**config.mk**
```make
export PLATFORM = asap7
export DESIGN_NAME = child_initiator
export DESIGN_NICKNAME = d
export VERILOG_FILES = /design/src/rtl/child_pkg.sv /design/src/rtl/child_initiator_sync2.sv /design/src/rtl/child_initiator.sv
export SDC_FILE = /design/constraint.sdc
export NUM_CORES = 1
export LEC_CHECK = 0
export ABC_CLOCK_PERIOD_IN_PS = 460
export BUFFER_PORTS_ARGS = -buffer_cell BUFx4_ASAP7_75t_R
export CAP_MARGIN = 0
export CORE_ASPECT_RATIO = 0.8
export CORE_MARGIN = 1
export CORE_UTILIZATION = 57
export CORNER = WC
export CTS_CLUSTER_DIAMETER = 5
export DETAILED_ROUTE_END_ITERATION = 8
export HOLD_SLACK_MARGIN = 12.0
export PLACE_DENSITY = 0.87
export SLEW_MARGIN = 15
export SYNTH_ARGS = -nofsm -noshare
export SYNTH_HDL_FRONTEND = slang
export SYNTH_SLANG_ARGS = --single-unit
```
**constraint.sdc**
```tcl
# times in ps, capacitances in fF
create_clock -name clk -period 460 [get_ports clk]
set_clock_uncertainty 15 [all_clocks]
set_input_delay 23 -clock clk [delete_from_list [all_inputs] [get_ports clk]]
set_output_delay 23 -clock clk [all_outputs]
set_load 2 [all_outputs]
```
**src/rtl/child_pkg.sv**
```systemverilog
// child_pkg: shared types and defaults for the child x/y handshake blocks.
//   child_init_state_t   : initiator FSM state encoding
//   CHILD_PULSE_CYCLES   : default cycles probe_x is held high
//   CHILD_TIMEOUT_CYCLES : default cycles from probe_x rise until timeout
package child_pkg;

  localparam int CHILD_PULSE_CYCLES   = 4;
  localparam int CHILD_TIMEOUT_CYCLES = 200;

  typedef enum logic [2:0] {
    ST_IDLE  = 3'd0,
    ST_CHECK = 3'd1,
    ST_PULSE = 3'd2,
    ST_WAIT  = 3'd3,
    ST_DONE  = 3'd4
  } child_init_state_t;

endpackage

```
**src/rtl/child_initiator_sync2.sv**
```systemverilog
// child_sync2: two-flop synchronizer for a child's asynchronous y pin.
//   clk   : destination clock
//   rst_n : asynchronous active-low reset, clears both flops
//   i_d   : asynchronous input
//   o_q   : synchronized output, two clk edges of delay
module child_sync2 (
  input  logic clk,
  input  logic rst_n,
  input  logic i_d,
  output logic o_q
);

  logic r_meta;
  logic r_sync;

  always_ff @(posedge clk or negedge rst_n) begin
    if (!rst_n) begin
      r_meta <= 1'b0;
      r_sync <= 1'b0;
    end else begin
      r_meta <= i_d;
      r_sync <= r_meta;
    end
  end

  assign o_q = r_sync;

endmodule

```
**src/rtl/child_initiator.sv**
```systemverilog
// child_initiator: initiator end of the child x/y handshake. Raises probe_x
// for PULSE_CYCLES, waits for the responder's y, and reports round-trip
// latency, a timeout, or a line already stuck high.
//   clk, rst_n : clock, asynchronous active-low reset
//   start      : request one probe (only sampled in IDLE)
//   probe_x    : registered drive to the responder's x pin
//   probe_y    : responder's y pin (asynchronous)
//   busy       : high in every state but IDLE
//   done       : one-cycle completion pulse
//   ok / timed_out / stuck : sticky result flags of the last probe
//   latency    : counter value when y was seen (valid when ok)
module child_initiator
  import child_pkg::*;
#(
  parameter int PULSE_CYCLES   = CHILD_PULSE_CYCLES,
  parameter int TIMEOUT_CYCLES = CHILD_TIMEOUT_CYCLES,
  parameter int CNT_W          = 8
) (
  input  logic             clk,
  input  logic             rst_n,
  input  logic             start,
  output logic             probe_x,
  input  logic             probe_y,
  output logic             busy,
  output logic             done,
  output logic             ok,
  output logic             timed_out,
  output logic             stuck,
  output logic [CNT_W-1:0] latency
);

  localparam logic [CNT_W-1:0] PULSE_LAST = CNT_W'(PULSE_CYCLES - 1);
  localparam logic [CNT_W-1:0] TIMEOUT    = CNT_W'(TIMEOUT_CYCLES);

  child_init_state_t r_state;
  logic [CNT_W-1:0]  r_cnt;
  logic              r_probe_x;
  logic              r_busy;
  logic              r_done;
  logic              r_ok;
  logic              r_timed_out;
  logic              r_stuck;
  logic [CNT_W-1:0]  r_latency;
  logic              w_y;

  child_sync2 u_sync_y (
    .clk   (clk),
    .rst_n (rst_n),
    .i_d   (probe_y),
    .o_q   (w_y)
  );

  // The counter must reach TIMEOUT without wrapping, and the pulse must end
  // before the timeout can fire.
  always @(posedge clk) begin
    if (rst_n)
      assert (PULSE_CYCLES >= 1 && TIMEOUT_CYCLES > PULSE_CYCLES &&
              TIMEOUT_CYCLES < (1 << CNT_W));
  end

  always_ff @(posedge clk or negedge rst_n) begin
    if (!rst_n) begin
      r_state     <= ST_IDLE;
      r_cnt       <= '0;
      r_probe_x   <= 1'b0;
      r_busy      <= 1'b0;
      r_done      <= 1'b0;
      r_ok        <= 1'b0;
      r_timed_out <= 1'b0;
      r_stuck     <= 1'b0;
      r_latency   <= '0;
    end else begin
      r_done <= 1'b0;
      case (r_state)
        ST_IDLE: begin
          if (start) begin
            r_ok        <= 1'b0;
            r_timed_out <= 1'b0;
            r_stuck     <= 1'b0;
            r_latency   <= '0;
            r_busy      <= 1'b1;
            r_state     <= ST_CHECK;
          end
        end
        ST_CHECK: begin
          if (w_y) begin
            r_stuck <= 1'b1;
            r_done  <= 1'b1;
            r_state <= ST_DONE;
          end else begin
            r_probe_x <= 1'b1;
            r_cnt     <= '0;
            r_state   <= ST_PULSE;
          end
        end
        ST_PULSE, ST_WAIT: begin
          // y is tested first so it wins a tie with the timeout.
          if (w_y) begin
            r_latency <= r_cnt;
            r_ok      <= 1'b1;
            r_probe_x <= 1'b0;
            r_done    <= 1'b1;
            r_state   <= ST_DONE;
          end else if (r_cnt == TIMEOUT) begin
            r_timed_out <= 1'b1;
            r_probe_x   <= 1'b0;
            r_done      <= 1'b1;
            r_state     <= ST_DONE;
          end else begin
            r_cnt <= r_cnt + 1'b1;
            if (r_state == ST_PULSE && r_cnt == PULSE_LAST) begin
              r_probe_x <= 1'b0;
              r_state   <= ST_WAIT;
            end
          end
        end
        ST_DONE: begin
          r_busy  <= 1'b0;
          r_state <= ST_IDLE;
        end
        default: begin
          r_probe_x <= 1'b0;
          r_busy    <= 1'b0;
          r_state   <= ST_IDLE;
        end
      endcase
    end
  end

  assign probe_x   = r_probe_x;
  assign busy      = r_busy;
  assign done      = r_done;
  assign ok        = r_ok;
  assign timed_out = r_timed_out;
  assign stuck     = r_stuck;
  assign latency   = r_latency;

endmodule

```
; ---- Word level (Yosys, flattened, before mapping)
; Index checks and enable logic that the tools add are counted.
[totals]
ff_bits = 27
in_bits = 4
output_inout_bits = 14
wordCells = 74
[classes]
add_sub_neg = 1
eq_ne = 14
mux = 31
n_bitwise = 2
n_reduce_logical = 15
[ops]
columns = op, n
row1 = $mux W8, 5
row2 = $pmux W8 S2, 2
row3 = $mux W3, 5
row4 = $mux W1, 12
row5 = $ne A2 B2 Y1 const B, 5
row6 = $pmux W1 S2, 5
row7 = $pmux W3 S3, 1
row8 = $reduce_and A3 Y1, 3
row9 = $add A8 B1 Y8 const B, 1
row10 = $eq A8 B2 Y1 const B, 1
row11 = $eq A8 B8 Y1 const B, 1
row12 = $reduce_and A4 Y1, 2
row13 = $eq A3 B2 Y1 const B, 2
row14 = $reduce_bool A2 Y1, 3
row15 = $ne A2 B1 Y1 const B, 2
row16 = $ne A4 B3 Y1 const B, 1
row17 = $reduce_and A2 Y1, 2
row18 = $reduce_or A2 Y1, 2
row19 = $eq A3 B1 Y1 const B, 1
row20 = $eq A3 B3 Y1 const B, 1
row21 = $logic_not A3 Y1, 1
row22 = $pmux W1 S3, 1
row23 = $reduce_or A3 Y1, 1
row24 = $not A1 Y1, 2
row25 = $logic_and A1 B1 Y1, 1

; ---- Logic depth before layout (Yosys ltp)
; Gate-level depths: netlist of the first run.
[logic_depth]
depth_word = 6
mapped_depth = 8
ltp_nobuf = 5

; ---- Modules after synthesis
; From an unflattened synthesis of the first run, not the netlist that was laid out.
[hier_totals]
hier_cells = 138
area_unflattened_um2 = 20.660
[modules_own_cells]
columns = mod, n_inst, cells_per_inst, area_per_inst_um2, seq_area_each_um2
row1 = child_initiator, 1, 133, 19.712, 9.477
row2 = child_sync2, 1, 5, 0.948, 0.758

; ---- Worst setup path after synthesis of the first run
; Ideal clock, no wire load.
[synth_path]
path_type = reg2reg
startpoint = register r_cnt[6]
endpoint = register r_cnt[3]
t_arrival_ps = 398.8
slack_ps = 35.6
stages_incl_launch_ff = 8
path_buffers = 2
path_cell_list = DFFASRHQNx1 OR3x1 OR3x1 AO21x1 BUFx6f AND3x1 OA211x2 BUFx6f
[synth_via]
elab_chain_len = 3
[synth_lines]
columns = item, line
row1 = start: declaration, child_initiator.sv:36  ; logic [CNT_W-1:0] r_cnt;
row2 = start signal: assignment, child_initiator.sv:110  ; r_cnt <= r_cnt + 1'b1;
row3 = $eq A8 B8 Y1, child_initiator.sv:104  ; end else if (r_cnt == TIMEOUT) begin
row4 = $ne A2 B2 Y1 (no line), n/a
row5 = $reduce_and A4 Y1 (no line), n/a
; No other way between the ends.
; A chain may end at the register's enable or synchronous reset.

; ---- Worst setup path in the final report of the first run
[layout_path]
startpoint = register r_cnt[2]
endpoint = register r_cnt[6]
[layout_via]
elab_chain_len = 4
[layout_lines]
columns = item, line
row1 = $add A8 B1 Y8, child_initiator.sv:110
row2 = $mux W8, child_initiator.sv:104
row3 = $mux W8, child_initiator.sv:98  ; if (w_y) begin
row4 = $pmux W8 S2, child_initiator.sv:74  ; case (r_state)
; Several ways; a longest one is shown, not always the timed one. The select of a mux whose other input is x is not followed.

==> summary.txt, run 1 <==
Run status
  • Status: finished clean

Critical path
  • Crit path max fanout: 5
  • WS Path Type: reg -> reg
  • R2R Setup Slk: 38 ps
  • CP Capture Type: flop
  • Max stage delay on crit path: 137 ps
  • Data required, critical path: 496 ps
  • Crit start category: flop
  • Reg2Reg Depth: 5
  • WP data arrival: 457 ps
  • Slowest CP cell: DFFASRHQNx1
  • Worst-path cell chain: OR4x1, OR2x2, OR3x1, XOR2x2, AND2x2

Yosys
  • Top-area cell type share of the netlist area: 52.27%
  • Synth area leaders: DFFASRHQNx1, OAI22x1, INVx1
  • Ys async rst share: 100.0%
  • Syn_area_per_cell: 0.1472 sq um
  • Most frequent cell after synthesis: DFFASRHQNx1
  • Number of distinct library cells after synthesis: 24
  • Post-synth top flop: DFFASRHQNx1
  • #FFs+latches synth: 27
  • Yosys warns: 1
  • Post-Syn Area: 19.58 sq um
  • Seq/Total Area, Yosys: 52.27%
  • Synth area leader: DFFASRHQNx1
  • Cell count after synthesis: 133
  • Post-synth top cells: DFFASRHQNx1, INVx1, AO21x1

Clock tree
  • # resized after CTS: 0
  • Post-CTS Hold Buffers: 8
  • TritonCTS Buffers: 3
  • Clk root buf: BUFx2
  • CTS tree: done
  • Worst-path clk slew: 70 ps
  • CTS Sinks: 27
  • CTS max path bufs: 2
  • Post-CTS Setup Bufs: 0
  • Skew-Pair Late Insertion Delay: 77 ps
  • H-tree depth: 1

Global route
  • GR peak layer: M2
  • M4 Usage GRT: 1.999%
  • Overall routing resource usage: 7.313%
  • Pin count of the biggest net entering global routing: 28
  • Vias in the first global route: 1293
  • First-pass GRT wire length: 576 microns
  • Grt M3 use: 15.04%
  • M2 Use GR: 15.64%
  • Global route overflow: 0

Drt
  • Drt wl/cell: 1.502 microns
  • Detailed-route DRC error count: 0
  • Vias: 1368
  • Post-detailed-routing wire length: 338 microns
  • Starting DRT DRC Count: 44
  • Pre-antenna DRT Iters: 2
  • Post-route ant nets: 0
  • Vias per inst: 6.080

Placement
  • Post-DP Area: 23.31 sq um
  • Final Wtd Congestion: 0.4917
  • I/O Buffers: 17
  • Post-detailed-placement half-perimeter wirelength: 251.9 microns

Power and ir drop
  • Gate power share: 44.9%
  • Max VDD drop: 2.044 mV
  • Reg power frac: 37.9%
  • Pwr dens: 6761 nW/um^2
  • Internal power: 98.68 uW
  • Clock power frac: 17.2%
  • Psw: 65.48 uW
  • Sw Share: 39.82%
  • Static Leakage: 266.3 nW

Cells and area
  • Fillers: 173
  • Design Area, Final: 24.32 sq um
  • Finished Core Util: 73.16%
  • Area Overhead vs Synth: 24.20%
  • Nets: 192
  • Ant diodes: 0
  • Share of cells above drive strength 1: 28.88%

Floorplanning
  • Die area: 61.93 sq um
  • Starting Density: 58.90%
  • Core area: 33.24 sq um
  • Die width: 8.552 microns
  • Top Ports: 18
  • FP Rows: 19
  • Die Y: 7.242 microns

Worst hold path
  • Hold Crit Class: in -> async

STA
  • Final-report hold violation count: 0
  • RSZ-0062 raised after global routing: false
  • Minimum clock period: 421.7 ps
  • # setup viols final: 0
  • Hold WS: 21.88 ps
  • Relative slew slack: 45.48%
  • TNS Setup: 0 ps
  • Worst-Margin Slew: 174.5 ps
  • Fin. max-slew vios: 0
  • Crit share post-route: 91.67%
  • Fmax: 2372 MHz

Job
  • Total of max-cap violations: 0
registers in the layout (all words and copies together), names as in the netlist:
name             flops
done                 1
timed_out            1
ok                   1
latency              8
busy                 1
u_sync_y.o_q         1
stuck                1
u_sync_y.r_meta      1
r_state              3
r_cnt                8
probe_x              1
final cells by class:
type / instances / area (sq um) / area share (%)
clock buffer: 4 / 0.4228 / 1.739
tie: 27 / 1.181 / 4.856
multi-input combinational: 71 / 7.348 / 30.22
tap: 38 / 1.108 / 4.556
sequential: 27 / 10.24 / 42.09
timing repair buffer: 34 / 2.974 / 12.23
inverter: 24 / 1.050 / 4.317
layer usage:
layer	routed length [microns]	vias to the layer above
M1	-	511
M2	112	739
M3	171	97
M4	37	21
M5	17	0
M6	0	0
M7	0	-
logic make-up after synthesis:
kind of cell | Yosys count | share of synthesized area, %
AO/OA/AOI/OAI | 30 | 17.35
buffers and inverters | 34 | 9.978
flip-flops | 27 | 52.27
other | 1 | 0.2234
AND/OR/NAND/NOR | 38 | 17.72
XOR/XNOR | 3 | 2.457
cells in the final DEF, fill, tap and decap left out, types with 4 or more instances in the layout:
cell,instances
OAI22x1,8
OR3x1,8
DFFASRHQNx1,27
AND3x1,6
BUFx4,17
NAND2x1,4
NOR2x1,8
INVx1,24
BUFx2,20
TIEHIx1,27
AO21x1,9
OA21x2,5
per-stage QoR:
step,cells,total power [mW],setup WS [ps]
floorplan,159,0.1216,35.58
finish,225,0.1644,38.33
CTS,225,0.1645,41.33
detailed placement,213,0.1362,54.38
global placement,213,0.1347,60.48
global route,225,0.1709,31.79
path summary, 6_finish.rpt:
| check | to | start |
|---|---|---|
| worst max-delay path | r_cnt[6] | r_cnt[2] |
| worst min-delay path | u_sync_y.r_meta | rst_n |
| worst max register to register | r_cnt[6] | r_cnt[2] |
| worst min register to register | u_sync_y.o_q | u_sync_y.r_meta |
| max in group asynchronous | latency[5] | rst_n |
| min in group clk | stuck | start |
critical path: cells and delay by family, from the launching register on:
| kind | cells | cell delay (ps) |
|---|---|---|
| simple gates | 4 | 192 |
| flops | 1 | 137 |
| xor+xnor | 1 | 51 |
power by group through the flow:
stage | registers (mW) | clock network, mW | logic (mW)
2_1_floorplan | 0.0608 | 0 | 0.0607
3_3_place_gp | 0.0633 | 0 | 0.0714
3_5_place_dp | 0.0636 | 0 | 0.0727
4_1_cts | 0.0623 | 0.0284 | 0.0738
5_1_grt | 0.0632 | 0.0300 | 0.0777
6_report | 0.0624 | 0.0282 | 0.0738
Power figures use the tool's default switching activity.
==> run 2, diff against run 1 <==
--- a/config.mk
+++ b/config.mk
@@ -6,13 +6,12 @@
 export NUM_CORES = 1
 export LEC_CHECK = 0
 export ABC_CLOCK_PERIOD_IN_PS = 460
-export BUFFER_PORTS_ARGS = -buffer_cell BUFx4_ASAP7_75t_R
+export BUFFER_PORTS_ARGS = -buffer_cell BUFx2_ASAP7_75t_R
 export CAP_MARGIN = 0
 export CORE_ASPECT_RATIO = 0.8
 export CORE_MARGIN = 1
 export CORE_UTILIZATION = 57
 export CORNER = WC
-export CTS_CLUSTER_DIAMETER = 5
 export DETAILED_ROUTE_END_ITERATION = 8
 export HOLD_SLACK_MARGIN = 12.0
 export PLACE_DENSITY = 0.87
==> summary.txt, run 2 (synthesized netlist as in run 1, its figures left out) <==
Power and ir drop
  • Internal power: 94.45 uW (-4.3%)
  • Gate power share: 43.1% (-1.8 points)
  • Max VDD drop: 1.781 mV (-13%)
  • Pwr dens: 6726 nW/um^2 (-0.51%)
  • Total Power: 159.8 uW (-2.8%)
  • Static Leakage: 240.3 nW (-9.8%)
  • Sw Share: 40.73% (+0.90 points)
  • Psw: 65.06 uW (-0.63%)
  • Clock power frac: 17.5% (+0.3 points)
  • Reg power frac: 39.4% (+1.5 points)

Drt
  • Post-detailed-routing wire length: 325 microns (-3.8%)
  • Pre-antenna DRT Iters: 2 (unchanged)
  • Drt wl/cell: 1.451 microns (-3.4%)
  • Vias per inst: 6.022 (-0.95%)
  • Starting DRT DRC Count: 32 (-27%)
  • Vias: 1349 (-1.4%)
  • Post-route ant nets: 0 (unchanged)
  • Detailed-route DRC error count: 0 (unchanged)

Critical path
  • Slowest CP cell: DFFASRHQNx1
  • WP data arrival: 459 ps (+2 ps)
  • Max stage delay on crit path: 144 ps (+7 ps)
  • Data required, critical path: 495 ps (about the same)
  • Worst-path cell chain: OR4x1, OR2x2, OR3x1, XOR2x2, AND2x2
  • WS Path Type: reg -> reg
  • Crit start category: flop
  • CP Capture Type: flop
  • Crit path max fanout: 6 (+1)

STA
  • Final-report hold violation count: 0 (unchanged)
  • Relative slew slack: 45.28% (-0.20 points)
  • Minimum clock period: 424.2 ps (+2.518 ps)
  • Hold WS: 14.04 ps (-7.843 ps)
  • RSZ-0062 raised after global routing: false
  • TNS Setup: 0 ps (unchanged)
  • Fin. max-slew vios: 0 (unchanged)
  • Fmax: 2357 MHz (-0.59%)
  • Setup slack after layout: 35.81 ps (-2.518 ps)
  • Crit share post-route: 92.22% (+0.55 points)
  • Worst-Margin Slew: 175.1 ps (+0.6342 ps)
  • # setup viols final: 0 (unchanged)

Cells and area
  • Most frequent cells in the layout: BUFx2, DFFASRHQNx1, TIEHIx1, INVx1, AO21x1
  • Post-route non-filler standard cell count: 224 (-0.44%)
  • Design Area, Final: 23.75 sq um (-2.3%)
  • Most common cell after layout, fill and taps aside: BUFx2
  • Nets: 191 (-0.52%)
  • Ant diodes: 0 (unchanged)
  • Area Overhead vs Synth: 21.30%
  • Share of cells above drive strength 1: 28.49% (-0.38 points)
  • Finished Core Util: 71.45% (-1.7 points)

Floorplanning
  • Starting Density: 58.90% (unchanged)
  • FP Rows: 19 (unchanged)
  • Die Y: 7.242 microns (unchanged)
  • Top Ports: 18 (unchanged)
  • Die area: 61.93 sq um (unchanged)
  • Core area: 33.24 sq um (unchanged)
  • Die width: 8.552 microns (unchanged)

Clock tree
  • Clk root buf: BUFx2
  • # resized after CTS: 0 (unchanged)
  • TritonCTS Buffers: 3 (unchanged)
  • H-tree depth: 1 (unchanged)
  • Worst-path clk slew: 68 ps (-2 ps)
  • Post-CTS Setup Bufs: 0 (unchanged)
  • CTS max path bufs: 2 (unchanged)
  • CTS Sinks: 27 (unchanged)
  • Skew-Pair Late Insertion Delay: 76 ps (about the same)
  • CTS tree: done

Global route
  • Vias in the first global route: 1261 (-2.5%)
  • Grt M3 use: 14.77% (-0.27 points)
  • Pin count of the biggest net entering global routing: 28 (unchanged)
  • M2 Use GR: 15.08% (-0.56 points)
  • Overall routing resource usage: 7.150% (-0.16 points)
  • M4 Usage GRT: 1.870% (-0.13 points)
  • First-pass GRT wire length: 565 microns (-1.9%)
  • Global route overflow: 0 (unchanged)
  • GR peak layer: M2

Placement
  • Post-detailed-placement half-perimeter wirelength: 250.8 microns (-0.44%)
  • Post-DP Area: 22.74 sq um (-2.4%)
  • Dpl ws: 49.04 ps (-5.346 ps)
  • Final Wtd Congestion: 0.4947 (+0.61%)
  • I/O Buffers: 17 (unchanged)
  • Dpl cells: 212 (-0.47%)

Run status
  • Status: finished clean

Worst hold path
  • Hold Crit Class: in -> async

Job
  • Total of max-cap violations: 0 (unchanged)
[run 2: changes by cell type in the layout (fill, tap and decap cells not counted)]
cell	change
BUFx2	+16
BUFx4	-17
[run 2: worst paths after layout]
kind | slack (ps) | to | depth (start not counted) | start
worst max-delay path | 36 | r_cnt[6] | 5 | r_cnt[1]
worst min-delay path | 14 | u_sync_y.r_meta | 4 | rst_n
worst max register to register | 36 | r_cnt[6] | 5 | r_cnt[1]
worst min register to register | 52 | u_sync_y.o_q | 1 | u_sync_y.r_meta
max in group asynchronous | 365 | latency[0] | 4 | rst_n
min in group clk | 16 | stuck | 5 | start
[run 2: power groups by stage]
stage          Combinational [mW]  Clock, mW  Sequential, mW
4_1_cts                    0.0687     0.0283          0.0629
3_5_place_dp               0.0676          0          0.0643
6_report                   0.0688     0.0280          0.0630
3_3_place_gp               0.0662          0          0.0639
5_1_grt                    0.0725     0.0299          0.0639
2_1_floorplan              0.0607          0          0.0608
[run 2: layout make-up]
type / count / area [sq um]
Tap cell: 38 / 1.108
Fill cell: 163 / 9.492
Timing Repair Buffer: 33 / 2.406
Clock buffer: 4 / 0.4228
Inverter: 24 / 1.050
Multi-Input combinational cell: 71 / 7.348
Tie cell: 27 / 1.181
Sequential cell: 27 / 10.24
[run 2: critical path, delay by kind of cell, from the launching register on]
family | cells | cell delay (ps)
and+or+nand+nor | 4 | 189
DFF | 1 | 144
xor gates and xnor gates | 1 | 50
[run 2: repair_timing]
item | CTS | global route
endpoints found under the setup margin | 0 | 0
hold buffers | 8 | 0
hold endpoints to repair | 32 | 0
[run 2: per-layer routing]
metal | up-vias | wire length, microns
M1 | 509 | -
M2 | 722 | 114
M3 | 96 | 157
M4 | 22 | 34
M5 | 0 | 18
M6 | 0 | 0
M7 | - | 0
==> run 3, diff against run 2 <==
--- a/config.mk
+++ b/config.mk
@@ -14,7 +14,7 @@
 export CORNER = WC
 export DETAILED_ROUTE_END_ITERATION = 8
 export HOLD_SLACK_MARGIN = 12.0
-export PLACE_DENSITY = 0.87
+export PLACE_DENSITY = 0.78
 export SLEW_MARGIN = 15
 export SYNTH_ARGS = -nofsm -noshare
 export SYNTH_HDL_FRONTEND = slang
==> summary.txt, run 3 (synthesized netlist as in run 1, its figures left out) <==
Cells and area
  • Area Overhead vs Synth: 21.00%
  • Ant diodes: 0 (unchanged)
  • Share of cells above drive strength 1: 28.88% (+0.38 points)
  • Post-route non-filler standard cell count: 225 (+0.45%)
  • Design Area, Final: 23.69 sq um (-0.25%)
  • Most common cell after layout, fill and taps aside: BUFx2
  • Finished Core Util: 71.27% (-0.18 points)
  • Most frequent cells in the layout: BUFx2, DFFASRHQNx1, TIEHIx1, INVx1, AO21x1
  • Nets: 192 (+0.52%)

STA
  • Setup slack after layout: 42.31 ps (+6.506 ps)
  • TNS Setup: 0 ps (unchanged)
  • Final-report hold violation count: 0 (unchanged)
  • Fin. max-slew vios: 0 (unchanged)
  • # setup viols final: 0 (unchanged)
  • Crit share post-route: 90.80% (-1.4 points)
  • Worst-Margin Slew: 174.1 ps (-1.043 ps)
  • Relative slew slack: 45.61% (+0.33 points)
  • Hold WS: 16.62 ps (+2.582 ps)
  • Fmax: 2394 MHz (+1.6%)
  • Minimum clock period: 417.7 ps (-6.505 ps)
  • RSZ-0062 raised after global routing: false

Critical path
  • Data required, critical path: 494 ps (about the same)
  • Worst-path cell chain: INVx1, AND3x1, AO21x1, AND3x1, OA211x2
  • Reg2reg end: r_cnt[3]
  • Crit start category: flop
  • Cell repeated most along the worst path: AND3x1
  • Crit path max fanout: 10 (+4)
  • Top cell family by delay on the critical path: flip-flops
  • WS Path Type: reg -> reg
  • Reg2Reg Depth: 5 (unchanged)
  • Max stage delay on crit path: 150 ps (+6 ps)
  • WP data arrival: 452 ps (-7 ps)
  • CP Capture Type: flop
  • Slowest CP cell: DFFASRHQNx1
  • R2R Setup Slk: 42 ps (+7 ps)
  • RR Startpoint: r_state[1]
  • Buf/Inv on CP: 1 (+1)

Clock tree
  • Post-CTS Setup Bufs: 0 (unchanged)
  • TritonCTS Buffers: 3 (unchanged)
  • Clk root buf: BUFx2
  • Worst-path clk slew: 66 ps (about the same)
  • CTS Sinks: 27 (unchanged)
  • Skew-Pair Late Insertion Delay: 75 ps (about the same)
  • H-tree depth: 1 (unchanged)
  • CTS max path bufs: 2 (unchanged)
  • CTS tree: done

Global route
  • First-pass GRT wire length: 547 microns (-3.2%)
  • Vias in the first global route: 1264 (+0.24%)
  • Global route overflow: 0 (unchanged)
  • Overall routing resource usage: 6.964% (-0.19 points)
  • Pin count of the biggest net entering global routing: 28 (unchanged)

Power and ir drop
  • Total Power: 154.5 uW (-3.3%)
  • Max VDD drop: 1.726 mV (-3.1%)
  • Static Leakage: 238.3 nW (-0.83%)
  • Pwr dens: 6521 nW/um^2 (-3.1%)

Floorplanning
  • Die Y: 7.242 microns (unchanged)
  • Core area: 33.24 sq um (unchanged)
  • Starting Density: 58.90% (unchanged)
  • FP Rows: 19 (unchanged)
  • Die width: 8.552 microns (unchanged)
  • Die area: 61.93 sq um (unchanged)
  • Top Ports: 18 (unchanged)

Drt
  • Drt wl/cell: 1.458 microns (+0.47%)
  • Vias: 1345 (-0.30%)
  • Vias per inst: 5.978 (-0.74%)
  • Post-route ant nets: 0 (unchanged)
  • Detailed-route DRC error count: 0 (unchanged)
  • Post-detailed-routing wire length: 328 microns (+0.92%)
  • Starting DRT DRC Count: 33 (+3.1%)
  • Pre-antenna DRT Iters: 3 (+1)

Worst hold path
  • Hold wc startpoint: start
  • Hold Crit Class: in -> reg
  • Hold depth: 5
  • Worst hold endpoint: stuck

Run status
  • Status: finished clean

Placement
  • I/O Buffers: 17 (unchanged)
  • Post-DP Area: 22.82 sq um (+0.32%)
  • Post-detailed-placement half-perimeter wirelength: 254.1 microns (+1.3%)
  • Final Wtd Congestion: 0.4925 (-0.44%)
  • Dpl cells: 213 (+0.47%)
  • Dpl ws: 56.13 ps (+7.093 ps)

Job
  • Total of max-cap violations: 0 (unchanged)
run 3: cell count changes in the layout (fill, tap and decap cells not counted), sizes merged:
cell  before  now
BUF       37   38
run 3: power breakdown:
part           internal, mW  switching, mW  leakage [nW]
logic                0.0297         0.0400           181
registers            0.0529        0.00956          53.5
clock network       0.00693         0.0153          3.77
total                0.0895         0.0648           238
run 3: routing by layer:
layer	track usage (%)	routed length (microns)	vias to the layer above
M5	2.121	11	0
M2	15.66	121	731
M1	-	-	511
M4	1.870	35	15
M7	0	0	-
M6	0	0	0
M3	14.45	160	88
run 3: tightest hold or removal path: stages:
cell,delay [ps]
BUFx2,19
BUFx2,24
AND3x1,34
OA21x2,30
NOR2x1,12
run 3: worst max-delay path by stage:
stage	depth (start not counted)	end	start	slack, ps
4_1_cts	5	r_cnt[3]	r_state[1]	48
6_report	5	r_cnt[3]	r_state[1]	42
3_3_place_gp	5	r_cnt[3]	r_cnt[7]	57
5_1_grt	5	r_cnt[3]	r_state[1]	36
3_5_place_dp	5	r_cnt[3]	r_cnt[7]	56
2_1_floorplan	7	r_cnt[3]	r_cnt[6]	36
run 3: final cells by class:
class	instances	area [sq um]
inverter	24	1.050
timing repair buffer	34	2.479
multi-input combinational	71	7.348
tap	38	1.108
fill	191	9.550
sequential	27	10.24
clock buffer	4	0.2916
tie	27	1.181
run 3: repair_timing:
item,CTS,global route
hold endpoints to repair,31,0
hold buffers,8,0
resized for setup,0,0
